**src/rtl/adder_err_eval_pkg.sv**
```systemverilog
// Shared types, default parameters and the error metric helper for the
// approximate-adder error-evaluation controller.
package adder_err_eval_pkg;

    localparam int          DEF_WIDTH     = 16;
    localparam int          DEF_ACC_W     = 48;
    localparam logic [31:0] DEF_LFSR_TAPS = 32'h8020_0003;

    // Widest sum abs_diff handles; callers zero-extend into it and truncate back.
    localparam int          MAX_SUM_W     = 33;

    typedef enum logic [1:0] {
        IDLE,
        RUN,
        DRAIN,
        DONE
    } state_t;

    function automatic logic [MAX_SUM_W-1:0] abs_diff(
        input logic [MAX_SUM_W-1:0] exact,
        input logic [MAX_SUM_W-1:0] approx
    );
        return (exact >= approx) ? (exact - approx) : (approx - exact);
    endfunction

endpackage

```
**src/rtl/adder_err_eval_ctrl_opgen_lfsr.sv**
```systemverilog
// Operand generator: {op_b,op_a} register stepped either as a Galois LFSR
// or as a wrapping counter; mode is captured at load time.
module opgen_lfsr
    import adder_err_eval_pkg::*;
#(
    parameter int                 WIDTH     = DEF_WIDTH,
    parameter logic [2*WIDTH-1:0] LFSR_TAPS = (2*WIDTH)'(DEF_LFSR_TAPS)
) (
    input  logic               clk,
    input  logic               rst_n,
    input  logic               load,
    input  logic               step,
    input  logic               mode,
    input  logic [2*WIDTH-1:0] seed,
    output logic [2*WIDTH-1:0] value
);

    logic               mode_q;
    logic [2*WIDTH-1:0] next_lfsr;

    always_comb begin
        next_lfsr = (value >> 1) ^ (value[0] ? LFSR_TAPS : '0);
    end

    always_ff @(posedge clk or negedge rst_n) begin
        if (!rst_n) begin
            value  <= '0;
            mode_q <= 1'b0;
        end else if (load) begin
            mode_q <= mode;
            // An all-zero LFSR would lock up, so seed 0 becomes 1 in random mode.
            if (!mode && (seed == '0)) begin
                value <= (2*WIDTH)'(1);
            end else begin
                value <= seed;
            end
        end else if (step) begin
            value <= mode_q ? (value + (2*WIDTH)'(1)) : next_lfsr;
        end
    end

endmodule

```
**src/rtl/adder_err_eval_ctrl.sv**
```systemverilog
// Sequencer and error accumulator for characterising one approximate adder:
// issues operand pairs, compares the returned sum with the exact sum, and
// accumulates error count, maximum and summed absolute error.
module adder_err_eval_ctrl
    import adder_err_eval_pkg::*;
#(
    parameter int                 WIDTH     = DEF_WIDTH,
    parameter int                 ACC_W     = DEF_ACC_W,
    parameter logic [2*WIDTH-1:0] LFSR_TAPS = (2*WIDTH)'(DEF_LFSR_TAPS)
) (
    input  logic               clk,
    input  logic               rst_n,
    input  logic               start,
    input  logic               abort,
    input  logic               mode,
    input  logic [2*WIDTH-1:0] seed,
    input  logic [31:0]        num_samples,
    output logic [WIDTH-1:0]   op_a,
    output logic [WIDTH-1:0]   op_b,
    input  logic [WIDTH:0]     approx_sum,
    output logic               busy,
    output logic               done,
    output logic [31:0]        err_count,
    output logic [WIDTH:0]     max_abs_err,
    output logic [ACC_W-1:0]   sum_abs_err
);

    state_t             state, state_nxt;
    logic               gen_load, gen_step, clear_acc, flush;
    logic [2*WIDTH-1:0] gen_value;
    logic [31:0]        n_q, issued_q;
    logic               v0, v1;
    logic [WIDTH:0]     exact, abs_now, abs_s1;
    logic [ACC_W:0]     sum_ext;

    opgen_lfsr #(
        .WIDTH     (WIDTH),
        .LFSR_TAPS (LFSR_TAPS)
    ) u_opgen (
        .clk   (clk),
        .rst_n (rst_n),
        .load  (gen_load),
        .step  (gen_step),
        .mode  (mode),
        .seed  (seed),
        .value (gen_value)
    );

    assign op_a = gen_value[WIDTH-1:0];
    assign op_b = gen_value[2*WIDTH-1:WIDTH];

    always_comb begin
        exact   = {1'b0, op_a} + {1'b0, op_b};
        abs_now = (WIDTH+1)'(abs_diff(MAX_SUM_W'(exact), MAX_SUM_W'(approx_sum)));
        sum_ext = {1'b0, sum_abs_err} + (ACC_W+1)'(abs_s1);
    end

    always_comb begin
        state_nxt = state;
        gen_load  = 1'b0;
        gen_step  = 1'b0;
        clear_acc = 1'b0;
        flush     = 1'b0;
        case (state)
            IDLE, DONE: begin
                if (abort) begin
                    state_nxt = IDLE;
                end else if (start) begin
                    clear_acc = 1'b1;
                    if (num_samples == 32'd0) begin
                        state_nxt = DONE;
                    end else begin
                        gen_load  = 1'b1;
                        state_nxt = RUN;
                    end
                end
            end
            RUN: begin
                if (abort) begin
                    flush     = 1'b1;
                    state_nxt = IDLE;
                end else if (issued_q == n_q) begin
                    state_nxt = DRAIN;
                end else begin
                    gen_step = 1'b1;
                end
            end
            DRAIN: begin
                if (abort) begin
                    flush     = 1'b1;
                    state_nxt = IDLE;
                end else if (!v0) begin
                    // The last S1 entry is consumed on this same edge.
                    state_nxt = DONE;
                end
            end
            default: state_nxt = IDLE;
        endcase
    end

    always_ff @(posedge clk or negedge rst_n) begin
        if (!rst_n) begin
            state       <= IDLE;
            busy        <= 1'b0;
            done        <= 1'b0;
            n_q         <= '0;
            issued_q    <= '0;
            v0          <= 1'b0;
            v1          <= 1'b0;
            abs_s1      <= '0;
            err_count   <= '0;
            max_abs_err <= '0;
            sum_abs_err <= '0;
        end else begin
            state <= state_nxt;
            busy  <= (state_nxt == RUN) || (state_nxt == DRAIN);
            done  <= (state_nxt == DONE);

            if (clear_acc) begin
                n_q <= num_samples;
            end
            if (gen_load) begin
                issued_q <= 32'd1;
            end else if (gen_step) begin
                issued_q <= issued_q + 32'd1;
            end

            if (flush) begin
                v0 <= 1'b0;
                v1 <= 1'b0;
            end else begin
                v0 <= gen_load || gen_step;
                v1 <= v0;
            end
            abs_s1 <= abs_now;

            if (clear_acc) begin
                err_count   <= '0;
                max_abs_err <= '0;
                sum_abs_err <= '0;
            end else if (v1 && !flush) begin
                if ((abs_s1 != '0) && (err_count != '1)) begin
                    err_count <= err_count + 32'd1;
                end
                if (abs_s1 > max_abs_err) begin
                    max_abs_err <= abs_s1;
                end
                sum_abs_err <= sum_ext[ACC_W] ? '1 : sum_ext[ACC_W-1:0];
            end
        end
    end

endmodule

```
**config.mk**
```make
export PLATFORM = asap7
export DESIGN_NAME = adder_err_eval_ctrl
export DESIGN_NICKNAME = d
export VERILOG_FILES = /design/src/rtl/adder_err_eval_pkg.sv /design/src/rtl/adder_err_eval_ctrl_opgen_lfsr.sv /design/src/rtl/adder_err_eval_ctrl.sv
export SDC_FILE = /design/constraint.sdc
export NUM_CORES = 1
export LEC_CHECK = 0
export ABC_AREA = 0
export BUFFER_PORTS_ARGS = -buffer_cell BUFx2_ASAP7_75t_R
export CAP_MARGIN = 10
export CELL_PAD_IN_SITES_DETAIL_PLACEMENT = 1
export CELL_PAD_IN_SITES_GLOBAL_PLACEMENT = 1
export CORE_UTILIZATION = 52
export CORNER = TC
export DETAILED_ROUTE_END_ITERATION = 6
export MAX_ROUTING_LAYER = M5
export PLACE_DENSITY = 0.86
export SETUP_SLACK_MARGIN = 40.0
export SLEW_MARGIN = 10
export SYNTH_ARGS = -nofsm -noshare
export SYNTH_HDL_FRONTEND = slang
export SYNTH_SLANG_ARGS = --single-unit
```
**constraint.sdc**
```tcl
# times in ps, capacitances in fF
create_clock -name clk -period 1230 [get_ports clk]
set_clock_uncertainty 15 [all_clocks]
set_input_delay 0 -clock clk [delete_from_list [all_inputs] [get_ports clk]]
set_output_delay 0 -clock clk [all_outputs]
set_load 0.5 [all_outputs]
```
==> flow_metrics.py, run 1 <==
metrics = {
    "timing": {
        "worst_slew_pin_slew_ps": 289.3,
        "grt_setup_unrepaired": "no",
        "finalMaxSlewViolations": 0,
        "clock.fmax_mhz": 1341,
        "final-setup-viol-count": 0,
        "timing.final.crit_period_ps": 746.0,
        "finalSetupTns_ps": 0,
        "timing_hold_violations_final": 0,
        "fin_crit_sh_pct": 60.65,
        "fin_hold_ws_ps": 3.605,
        "slew-limit-headroom_pct": 9.605,
    },
    "placed_design": {
        "post-dp-hpwl_um": 4611,
        "io_buffers": 216,
        "gp_congestion": 0.6536,
    },
    "critical_path": {
        "crit_family": "compound AO/OA/AOI/OAI gates",
        "timing.critical_path.from_type": "register",
        "path_buf_inv": 2,
        "crit_path_max_fanout": 19,
        "slowest_stage": "DFFASRHQNx1",
        "critical_path_capture_point_type": "register",
        "crit_type": "reg -> reg",
        "cp_data_arrival_time_ps": 805,
        "cp_slowest_stage_delay_ps": 102,
        "critical_path.most_common_cell": "OR2x2",
        "worst-endpoint-required_ps": 1289,
        "crit_chain": "OR2x2 > FAx1 > INVx1 > MAJx2 > AO211x2 > AOI211x1 > OA211x2 > OR4x1 > OR2x2 > OR3x1 > OAI21x1 > OA21x2 > XNOR2x2 > BUFx2",
    },
    "clocking": {
        "numCtsBuffers": 15,
        "clkLatencyLatePin_ps": 85,
        "post_cts_hold_buffer_count": 353,
        "cts_setup_buffers": 0,
        "cts.clk_slew.worst_paths_ps": 15,
        "clock_tree.htree_level_count": 1,
        "cts_root_buf": "BUFx8",
        "clock_path_buffers": 3,
        "cts_tree": "done",
        "clock-sinks": 217,
    },
    "synthesis": {
        "mappedNetlistArea_um2": 246.8,
        "ys.warnings.count": 1,
        "postSynth.asyncResetShare_pct": 100.0,
        "syn_area_per_cell_um2": 0.1331,
        "synth_sequential_area_ratio_pct": 33.33,
        "syn_inst": 1855,
        "synth.ff_latch_count": 217,
        "yosysUniqueCellTypes": 40,
        "synth-main-ff-cell": "DFFASRHQNx1",
    },
    "power": {
        "net_switching_power_uw": 854.2,
        "irDropWorstVdd_mv": 3.013,
        "internal-power_mw": 1.088,
        "power.switching_fraction_pct": 43.97,
        "clockPowerShare_pct": 8.8,
        "power-per-cell-area_nw_per_um2": 6463,
        "share_seq_of_total_power_pct": 19.4,
        "comb_power_share_pct": 71.7,
        "leakagePower_nw": 218.5,
    },
    "drt": {
        "detail-route-antenna-nets": 0,
        "drt-initial-drc-count": 612,
        "drcViolationCount": 0,
        "routed-via-count": 22112,
        "wl_um": 7902,
        "viasPerCell": 8.144,
        "detail_route.first_pass.iterations": 4,
        "detail_route.wl_per_cell_um": 2.910,
    },
    "final_layout": {
        "ratio_of_cells_with_drive_above_1_in_the_final_layout_pct": 44.19,
        "final_nets": 2635,
        "regArea_um2": 82.26,
        "area_added_between_synthesis_and_finish_pct": 21.79,
        "num-fill-cells": 3663,
        "antennaDiodeCount": 0,
        "multi_input_area_um2": 147.8,
    },
    "floorplan": {
        "die-width_um": 23.79,
        "design.portCount": 217,
        "core_area_um2": 468.9,
        "die_area_um2": 565.8,
        "die-height_um": 23.79,
        "floorplan.initialDensity_pct": 52.64,
        "floorplan.rows": 80,
    },
    "global_route": {
        "maximum_number_of_pins_on_one_net_before_global_route_repair": 95,
        "grt_pass1_wl_um": 11870,
        "globalRoute.totalOverflow": 0,
        "total_track_usage_pct": 21.38,
        "via_count_of_the_first_global_routing_pass": 20597,
    },
    "min_path": {
        "hp-class": "in -> async",
    },
    "run": {
        "timing.max_cap.violations": 0,
    },
    "status": {
        "run_status": "finished, final reports clean",
    },
}
[tightest hold or removal path, delay by kind of cell]
family	cells	cell delay, ps
buffers and inverters	7	135
[layout by cell type (no fill, tap or decap), drive strengths merged, types with 20 or more instances in the layout]
cell type / Yosys / layout
INV: 181 / 184
OA21: 44 / 44
XOR2: 64 / 64
AO32: 28 / 28
OR5: 27 / 27
AND2: 79 / 79
AND3: 76 / 76
OA211: 85 / 85
OAI21: 59 / 59
NOR2: 75 / 75
NAND2: 95 / 95
OR2: 68 / 68
OR3: 103 / 103
TIEHI: 1 / 217
DFFASRHQN: 217 / 217
XNOR2: 103 / 103
MAJ: 45 / 45
AOI21: 20 / 20
BUF: 119 / 599
AO21: 170 / 170
AO221: 23 / 23
OR4: 75 / 75
[stage by stage]
stage / power (mW) / instances / setup slack, ps / instance area [µm²] / util (%)
after floorplan: 1.518 / 2071 / 617.2 / 256.3 / -
after global placement: 1.631 / 2336 / 536.5 / 268.8 / 57.32
after detailed placement: 1.655 / 2336 / 521.2 / 268.8 / 57.32
after CTS: 1.897 / 2714 / 499.8 / 300.5 / 64.09
after global routing: 2.000 / 2715 / 465.3 / 300.6 / 64.11
final: 1.943 / 2715 / 484.0 / 300.6 / 64.11
[cells by family after synthesis]
| logic type | share of synthesized area, % |
|---|---|
| simple gates | 23.51 |
| compound gates | 22.97 |
| buf+inv | 6.764 |
| flops | 33.33 |
| xor+xnor | 10.86 |
| fa+ha+maj | 2.558 |
| other cells | 0.01772 |
[path summary, 6_finish.rpt]
kind | from | endpoint | slack [ps] | depth (start not counted)
setup / recovery | u_opgen.value[0] | abs_s1[13] | 484 | 14
hold / removal | rst_n | err_count[10] | 4 | 7
setup reg to reg | u_opgen.value[0] | abs_s1[13] | 484 | 14
hold reg to reg | v0 | v1 | 44 | 1
max in group asynchronous | rst_n | n_q[22] | 1090 | 7
min in group clk | approx_sum[1] | abs_s1[1] | 5 | 5
[synthesized netlist by cell type (15+ instances only)]
| cell type | n | area share [%] |
|---|---|---|
| AND2x2 | 79 | 2.8 |
| OR2x2 | 68 | 2.4 |
| AO221x1 | 23 | 1.4 |
| XOR2x2 | 64 | 4.2 |
| AOI21x1 | 20 | 0.95 |
| OR5x1 | 27 | 1.3 |
| OA21x2 | 44 | 1.8 |
| OR3x1 | 103 | 3.7 |
| INVx1 | 181 | 3.2 |
| AO32x1 | 28 | 1.3 |
| NAND2x1 | 95 | 3.4 |
| AO21x1 | 170 | 6.0 |
| DFFASRHQNx1 | 217 | 33 |
| XNOR2x2 | 102 | 6.6 |
| AND4x1 | 15 | 0.62 |
| OAI21x1 | 59 | 2.8 |
| BUFx2 | 112 | 3.3 |
| OA211x2 | 85 | 4.0 |
| MAJx2 | 45 | 2.4 |
| AND3x1 | 76 | 2.7 |
| NOR2x1 | 75 | 2.7 |
| OR4x1 | 75 | 3.1 |
[metal layers]
| metal | GRT usage [%] | wire length, µm |
|---|---|---|
| M6 | - | 0 |
| M5 | 3.457 | 308 |
| M7 | - | 0 |
| M2 | 35.10 | 2497 |
| M3 | 37.41 | 4204 |
| M4 | 3.183 | 890 |
[registers in the layout, indices dropped and copies added, names as in the netlist, 2 cells and up]
signal,cells
n_q,32
u_opgen.value,32
err_count,32
issued_q,32
sum_abs_err,48
max_abs_err,17
state,2
abs_s1,17
[layout make-up]
type                       count  area share (%)
tap                          160           1.552
multi-input combinational   1337           49.18
clock buffer                  21           1.780
tie                          217           3.158
timing repair buffer         578           14.13
inverter                     181           2.634
clock inverter                 4          0.1940
sequential                   217           27.37
[power groups by stage]
stage	clock, mW	combinational [mW]	sequential, mW
final	0.171	1.39	0.378
after global routing	0.177	1.44	0.380
after CTS	0.170	1.36	0.369
after detailed placement	0	1.28	0.373
after global placement	0	1.26	0.370
after floorplan	0	1.22	0.295
(Power assumes the default switching activity.)
==> run 2, diff against run 1 <==
--- a/config.mk
+++ b/config.mk
@@ -5,16 +5,16 @@
 export SDC_FILE = /design/constraint.sdc
 export NUM_CORES = 1
 export LEC_CHECK = 0
-export ABC_AREA = 0
+export ABC_AREA = 1
 export BUFFER_PORTS_ARGS = -buffer_cell BUFx2_ASAP7_75t_R
 export CAP_MARGIN = 10
 export CELL_PAD_IN_SITES_DETAIL_PLACEMENT = 1
 export CELL_PAD_IN_SITES_GLOBAL_PLACEMENT = 1
-export CORE_UTILIZATION = 52
+export CORE_UTILIZATION = 43
 export CORNER = TC
 export DETAILED_ROUTE_END_ITERATION = 6
 export MAX_ROUTING_LAYER = M5
-export PLACE_DENSITY = 0.86
+export PLACE_DENSITY = 0.76
 export SETUP_SLACK_MARGIN = 40.0
 export SLEW_MARGIN = 10
 export SYNTH_ARGS = -nofsm -noshare
==> constraint.sdc (replaced) <==
# times in ps, capacitances in fF
create_clock -name clk -period 650 [get_ports clk]
set_clock_uncertainty 15 [all_clocks]
set_input_delay 0 -clock clk [delete_from_list [all_inputs] [get_ports clk]]
set_output_delay 0 -clock clk [all_outputs]
set_load 0.5 [all_outputs]
==> flow_metrics.py, run 2 <==
metrics = {
    "drt": {
        "detail-route-antenna-nets": 0,
        "detail_route.first_pass.iterations": 4,
        "drcViolationCount": 0,
        "routed-via-count": 23251,
        "wl_um": 7892,
        "detail_route.wl_per_cell_um": 2.456,
        "drt-initial-drc-count": 404,
        "viasPerCell": 7.237,
    },
    "critical_path": {
        "slowest_stage": "DFFASRHQNx1",
        "critical_path.most_common_cell": "NAND2x1",
        "worst-endpoint-required_ps": 708,
        "worst-r2r-setup-slack_ps": 60,
        "crit_path_end": "abs_s1[8]",
        "crit_type": "reg -> reg",
        "r2r_endpoint": "abs_s1[8]",
        "cp_slowest_stage_delay_ps": 91,
        "cp_data_arrival_time_ps": 648,
        "worstRegToRegCells": 18,
        "critical_path_capture_point_type": "register",
        "regToRegStartpoint": "u_opgen.value[22]",
        "timing.critical_path.from_type": "register",
        "crit_path_max_fanout": 27,
        "crit_chain": "XOR2x2 > NAND2x1 > NOR2x1 > INVx1 > AOI21x1 > NAND2x1 > AOI21x1 > OAI21x1 > NAND2x1 > NOR2x1 > NAND2x1 > INVx1 > AOI21x1 > BUFx6f > NAND2x1 > AOI21x1 > BUFx2 > NOR2x1",
        "cp-startpoint": "u_opgen.value[22]",
    },
    "synthesis": {
        "synth-main-ff-cell": "DFFASRHQNx1",
        "synth_sequential_area_ratio_pct": 30.29,
        "netlist.top_cell.by_area": "DFFASRHQNx1",
        "mappedNetlistArea_um2": 271.5,
        "synth.ff_latch_count": 217,
        "yosysUniqueCellTypes": 41,
        "syn_inst": 2224,
        "syn_area_per_cell_um2": 0.1221,
        "synth_top_cells_by_count": "339 x INVx1, 269 x NOR2x1, 220 x NAND2x1",
        "yosysMostFrequentCell": "INVx1",
        "synthDominantCellAreaShare_pct": 30.29,
        "yosys-top-cells-area": "DFFASRHQNx1 30%, NOR2x1 8.7%, OAI21x1 7.1%, NAND2x1 7.1%, AOI21x1 6.4%",
        "ys.warnings.count": 1,
        "postSynth.asyncResetShare_pct": 100.0,
    },
    "floorplan": {
        "design.portCount": 217,
        "floorplan.rows": 92,
        "die-width_um": 27.13,
        "die_area_um2": 736.0,
        "core_area_um2": 622.4,
        "die-height_um": 27.13,
        "floorplan.initialDensity_pct": 43.63,
    },
    "clocking": {
        "clock_tree.htree_level_count": 1,
        "clock-sinks": 217,
        "clock_path_buffers": 3,
        "cts_tree": "done",
        "cts.clk_slew.worst_paths_ps": 19,
        "numCtsBuffers": 15,
        "cts_root_buf": "BUFx8",
        "clkLatencyLatePin_ps": 85,
    },
    "placed_design": {
        "gp_congestion": 0.6613,
        "io_buffers": 216,
        "place.detailed.instances": 2766,
        "placed_area_um2": 296.8,
        "post-dp-hpwl_um": 5425,
    },
    "final_layout": {
        "utilization_pct": 53.76,
        "fin_area_um2": 334.6,
        "ratio_of_cells_with_drive_above_1_in_the_final_layout_pct": 31.69,
        "largest_register_ff_count": 48,
        "num-fill-cells": 4711,
        "final_nets": 3109,
        "area_added_between_synthesis_and_finish_pct": 23.22,
        "largest_register": "sum_abs_err",
        "layout_commonest_cell": "BUFx2",
        "final_cells": 3213,
        "antennaDiodeCount": 0,
        "leading_cell_types_in_the_layout_fill_and_taps_excluded": "610 x BUFx2, 336 x INVx1, 268 x NOR2x1",
    },
    "global_route": {
        "total_track_usage_pct": 16.39,
        "grt_pass1_wl_um": 12090,
        "maximum_number_of_pins_on_one_net_before_global_route_repair": 99,
        "globalRoute.totalOverflow": 0,
        "via_count_of_the_first_global_routing_pass": 22058,
    },
    "timing": {
        "slew-limit-headroom_pct": 27.75,
        "grt_setup_unrepaired": "yes",
        "final-setup-viol-count": 0,
        "finalMaxSlewViolations": 0,
        "finalSetupTns_ps": 0,
        "timing.final.crit_period_ps": 590.5,
        "fin_crit_sh_pct": 90.84,
        "worst_slew_pin_slew_ps": 231.2,
        "clock.fmax_mhz": 1694,
        "timing_hold_violations_final": 0,
    },
    "run": {
        "timing.max_cap.violations": 0,
    },
    "status": {
        "run_status": "finished, final reports clean",
    },
    "min_path": {
        "hp-class": "in -> async",
    },
}
==> run 2: final cells by class <==
class / count / area, µm² / share of cell area (%)
clock buffer: 20 / 5.307 / 1.586
clock inverter: 5 / 0.6998 / 0.2092
inverter: 340 / 14.93 / 4.462
multi-input combinational: 1566 / 166.4 / 49.74
sequential: 217 / 82.26 / 24.59
tap: 184 / 5.365 / 1.604
tie: 217 / 9.492 / 2.837
timing repair buffer: 664 / 50.10 / 14.97
==> run 2: kinds of logic (layout without fill, tap and decap cells) <==
| family | count (synthesis) | after routing | synth area share, % |
|---|---|---|---|
| DFF | 217 | 217 | 30.29 |
| AOI/OAI and AO/OA | 652 | 652 | 26.57 |
| buffers and inverters | 440 | 1029 | 8.419 |
| xor gates and xnor gates | 129 | 129 | 7.619 |
| other | 1 | 217 | 0.01611 |
| adders and majority gates | 8 | 8 | 0.4403 |
| and+or+nand+nor | 777 | 777 | 26.64 |
==> run 2: how the worst min path moves through the flow <==
stage	from	endpoint	slack [ps]	depth (start not counted)
floorplan	rst_n	abs_s1[0]	-36	0
global placement	rst_n	max_abs_err[16]	-12	1
detailed placement	rst_n	max_abs_err[13]	-12	1
CTS	seed[8]	u_opgen.value[8]	0.04	8
global route	seed[6]	u_opgen.value[6]	4	7
finish	rst_n	max_abs_err[16]	5	6
==> run 2: routing by layer <==
metal  part of all wire, %  vias to the layer above  wire, µm  track usage (%)
M1                       -                     8669         -                -
M4                     8.4                      155       660            2.072
M5                     2.1                        0       166            1.624
M7                       0                        -         0                -
M6                       0                        0         0                -
M3                      53                     1326      4201            28.50
M2                      36                    13101      2864            28.33
==> run 2: what timing repair did <==
item	4_1_cts	5_1_grt
gates resized for setup	0	4
hold endpoints to repair	311	1
setup buffers	0	26
hold buffers	394	1
endpoints found under the setup margin	0	18
==> run 2: critical path, delay by kind of cell (launching register included) <==
kind / cells / cell delay [ps]
AO/OA/AOI/OAI: 5 / 119
XOR/XNOR: 1 / 59
buffers and inverters: 4 / 91
flip-flops: 1 / 91
AND/OR/NAND/NOR: 8 / 188
==> run 2: metrics by stage <==
step | setup WS [ps] | hold WS [ps]
global route | 37.86 | 4.409
floorplan | 115.5 | -36.16
CTS | 49.54 | 0.03635
finish | 59.51 | 4.797
detailed placement | 55.63 | -12.27
global placement | 72.72 | -11.67
Power of run 2 is not shown: default switching activity piles up to over one toggle a cycle in this logic, so the estimate is an artifact.
==> run 3, diff against run 2 <==
--- a/config.mk
+++ b/config.mk
@@ -5,7 +5,6 @@
 export SDC_FILE = /design/constraint.sdc
 export NUM_CORES = 1
 export LEC_CHECK = 0
-export ABC_AREA = 1
 export BUFFER_PORTS_ARGS = -buffer_cell BUFx2_ASAP7_75t_R
 export CAP_MARGIN = 10
 export CELL_PAD_IN_SITES_DETAIL_PLACEMENT = 1
==> flow_metrics.py, run 3 (synthesis gave the netlist of run 1 again) <==
metrics = {
    "status": {
        "run_status": "finished, final reports clean",
    },
    "placed_design": {
        "post-dp-hpwl_um": 4842,
        "gp_congestion": 0.6345,
        "io_buffers": 216,
        "dp_worst_setup_slack_ps": 11.94,
    },
    "min_path": {
        "hp-class": "in -> reg",
        "min_from": "approx_sum[2]",
        "hold_path_depth": 5,
        "whs_endpoint": "abs_s1[2]",
    },
    "final_layout": {
        "largest_register": "sum_abs_err",
        "leading_cell_types_in_the_layout_fill_and_taps_excluded": "570 x BUFx2, 217 x DFFASRHQNx1, 217 x TIEHIx1",
        "num-fill-cells": 4090,
        "antennaDiodeCount": 0,
        "final_nets": 2669,
        "layout_commonest_cell": "BUFx2",
        "largest_register_ff_count": 48,
        "multi_input_area_um2": 147.9,
        "regArea_um2": 82.26,
        "area_added_between_synthesis_and_finish_pct": 23.30,
        "ratio_of_cells_with_drive_above_1_in_the_final_layout_pct": 44.94,
    },
    "critical_path": {
        "crit_path_max_fanout": 12,
        "regToRegStartpoint": "u_opgen.value[1]",
        "crit_chain": "FAx1 > INVx1 > MAJx2 > AO21x1 > OA31x2 > OA211x2 > OR4x1 > OR2x2 > OR3x1 > BUFx3 > OA211x2 > AO21x1 > XOR2x2",
        "worst-endpoint-required_ps": 698,
        "cp_slowest_stage_delay_ps": 84,
        "cp_data_arrival_time_ps": 642,
        "worst-r2r-setup-slack_ps": 56,
        "crit_type": "reg -> reg",
        "timing.critical_path.from_type": "register",
        "r2r_endpoint": "abs_s1[5]",
        "worstRegToRegCells": 13,
        "cp-startpoint": "u_opgen.value[1]",
        "critical_path_capture_point_type": "register",
        "slowest_stage": "DFFASRHQNx1",
    },
    "timing": {
        "finalSetupTns_ps": 0,
        "worst_slew_pin_slew_ps": 228.6,
        "timing_hold_violations_final": 0,
        "timing.final.crit_period_ps": 594.2,
        "fin_crit_sh_pct": 91.41,
        "finalMaxSlewViolations": 0,
        "grt_setup_unrepaired": "no",
        "final-setup-viol-count": 0,
        "slew-limit-headroom_pct": 28.57,
        "clock.fmax_mhz": 1683,
        "fin_ws_ps": 55.81,
    },
    "clocking": {
        "clkLatencyLatePin_ps": 84,
        "clock_path_buffers": 3,
        "clock-sinks": 217,
        "cts.clk_slew.worst_paths_ps": 16,
        "cts_tree": "done",
        "clock_tree.htree_level_count": 1,
        "cts_root_buf": "BUFx8",
        "numCtsBuffers": 15,
    },
    "power": {
        "irDropWorstVdd_mv": 4.935,
        "leakagePower_nw": 223.7,
        "power-per-cell-area_nw_per_um2": 12080,
        "total_power_of_the_final_layout_mw": 3.676,
    },
    "drt": {
        "wl_m4_um": 625,
        "detail-route-antenna-nets": 0,
        "wl_um": 7285,
        "detail_route.first_pass.iterations": 4,
        "viasPerCell": 7.668,
        "drcViolationCount": 0,
        "m2Wirelength_um": 2584,
        "m3RoutedLength_um": 3852,
        "drt-initial-drc-count": 554,
        "detail_route.wl_per_cell_um": 2.636,
        "routed-via-count": 21193,
    },
    "floorplan": {
        "floorplan.rows": 88,
        "die_area_um2": 673.8,
        "die-height_um": 25.96,
        "design.portCount": 217,
        "floorplan.initialDensity_pct": 43.43,
        "die-width_um": 25.96,
        "core_area_um2": 568.4,
    },
    "global_route": {
        "grt_pass1_wl_um": 11110,
        "via_count_of_the_first_global_routing_pass": 19995,
        "globalRoute.totalOverflow": 0,
        "maximum_number_of_pins_on_one_net_before_global_route_repair": 96,
        "total_track_usage_pct": 16.55,
    },
    "run": {
        "timing.max_cap.violations": 0,
    },
}
==> run 3: final cells by class <==
cell class              instances  share of cell area [%]
clock buffers                  19                   1.677
clock inverters                 5                  0.1485
tie cells                     217                   3.119
flip-flops and latches        217                   27.03
repair buffers                612                   15.14
inverters                     181                   2.601
well taps                     176                   1.686
multi-input cells            1337                   48.60
==> run 3: through the flow <==
stage,util [%],cell area (µm²),instances,hold WS [ps]
3_3_place_gp,47.74,271.3,2374,-1.247
2_1_floorplan,-,256.3,2071,-36.16
6_report,53.54,304.3,2764,5.644
5_1_grt,53.54,304.3,2764,2.954
3_5_place_dp,47.74,271.3,2374,2.217
4_1_cts,53.34,303.2,2756,0.6722
==> run 3: how the worst max path moves through the flow <==
stage	slack, ps	cells past startpoint	end
3_3_place_gp	30	13	abs_s1[5]
5_1_grt	40	15	abs_s1[8]
3_5_place_dp	12	13	abs_s1[5]
2_1_floorplan	45	16	abs_s1[5]
6_report	56	13	abs_s1[5]
4_1_cts	52	15	abs_s1[13]
==> run 3: critical path: cells and delay by family, from the launching register on <==
family                   cells  cell delay (ps)
AO/OA/AOI/OAI                5              154
AND/OR/NAND/NOR              3              137
adder cells (fa/ha/maj)      2               88
flip-flops                   1               84
buffers and inverters        2               59
XOR/XNOR                     1               33
==> run 3: layer usage <==
layer / global-route usage (%) / part of all wire [%] / up-vias
M1: - / - / 7768
M2: 28.15 / 35 / 11918
M3: 28.66 / 53 / 1331
M4: 2.161 / 8.6 / 176
M5: 2.226 / 3.0 / 0
M6: - / 0 / 0
M7: - / 0 / -
==> run 3: what timing repair did <==
item | CTS | global route
hold buffers | 355 | 1
endpoints found under the setup margin | 16 | 10
setup buffers | 3 | 6
pin swaps | 0 | 1
hold endpoints to repair | 183 | 1
==> run 3: where the power goes <==
group	internal (mW)	switching, mW	total [mW]
sequential	0.479	0.190	0.669
clock	0.168	0.153	0.321
combinational	1.44	1.24	2.69
total	2.09	1.58	3.68
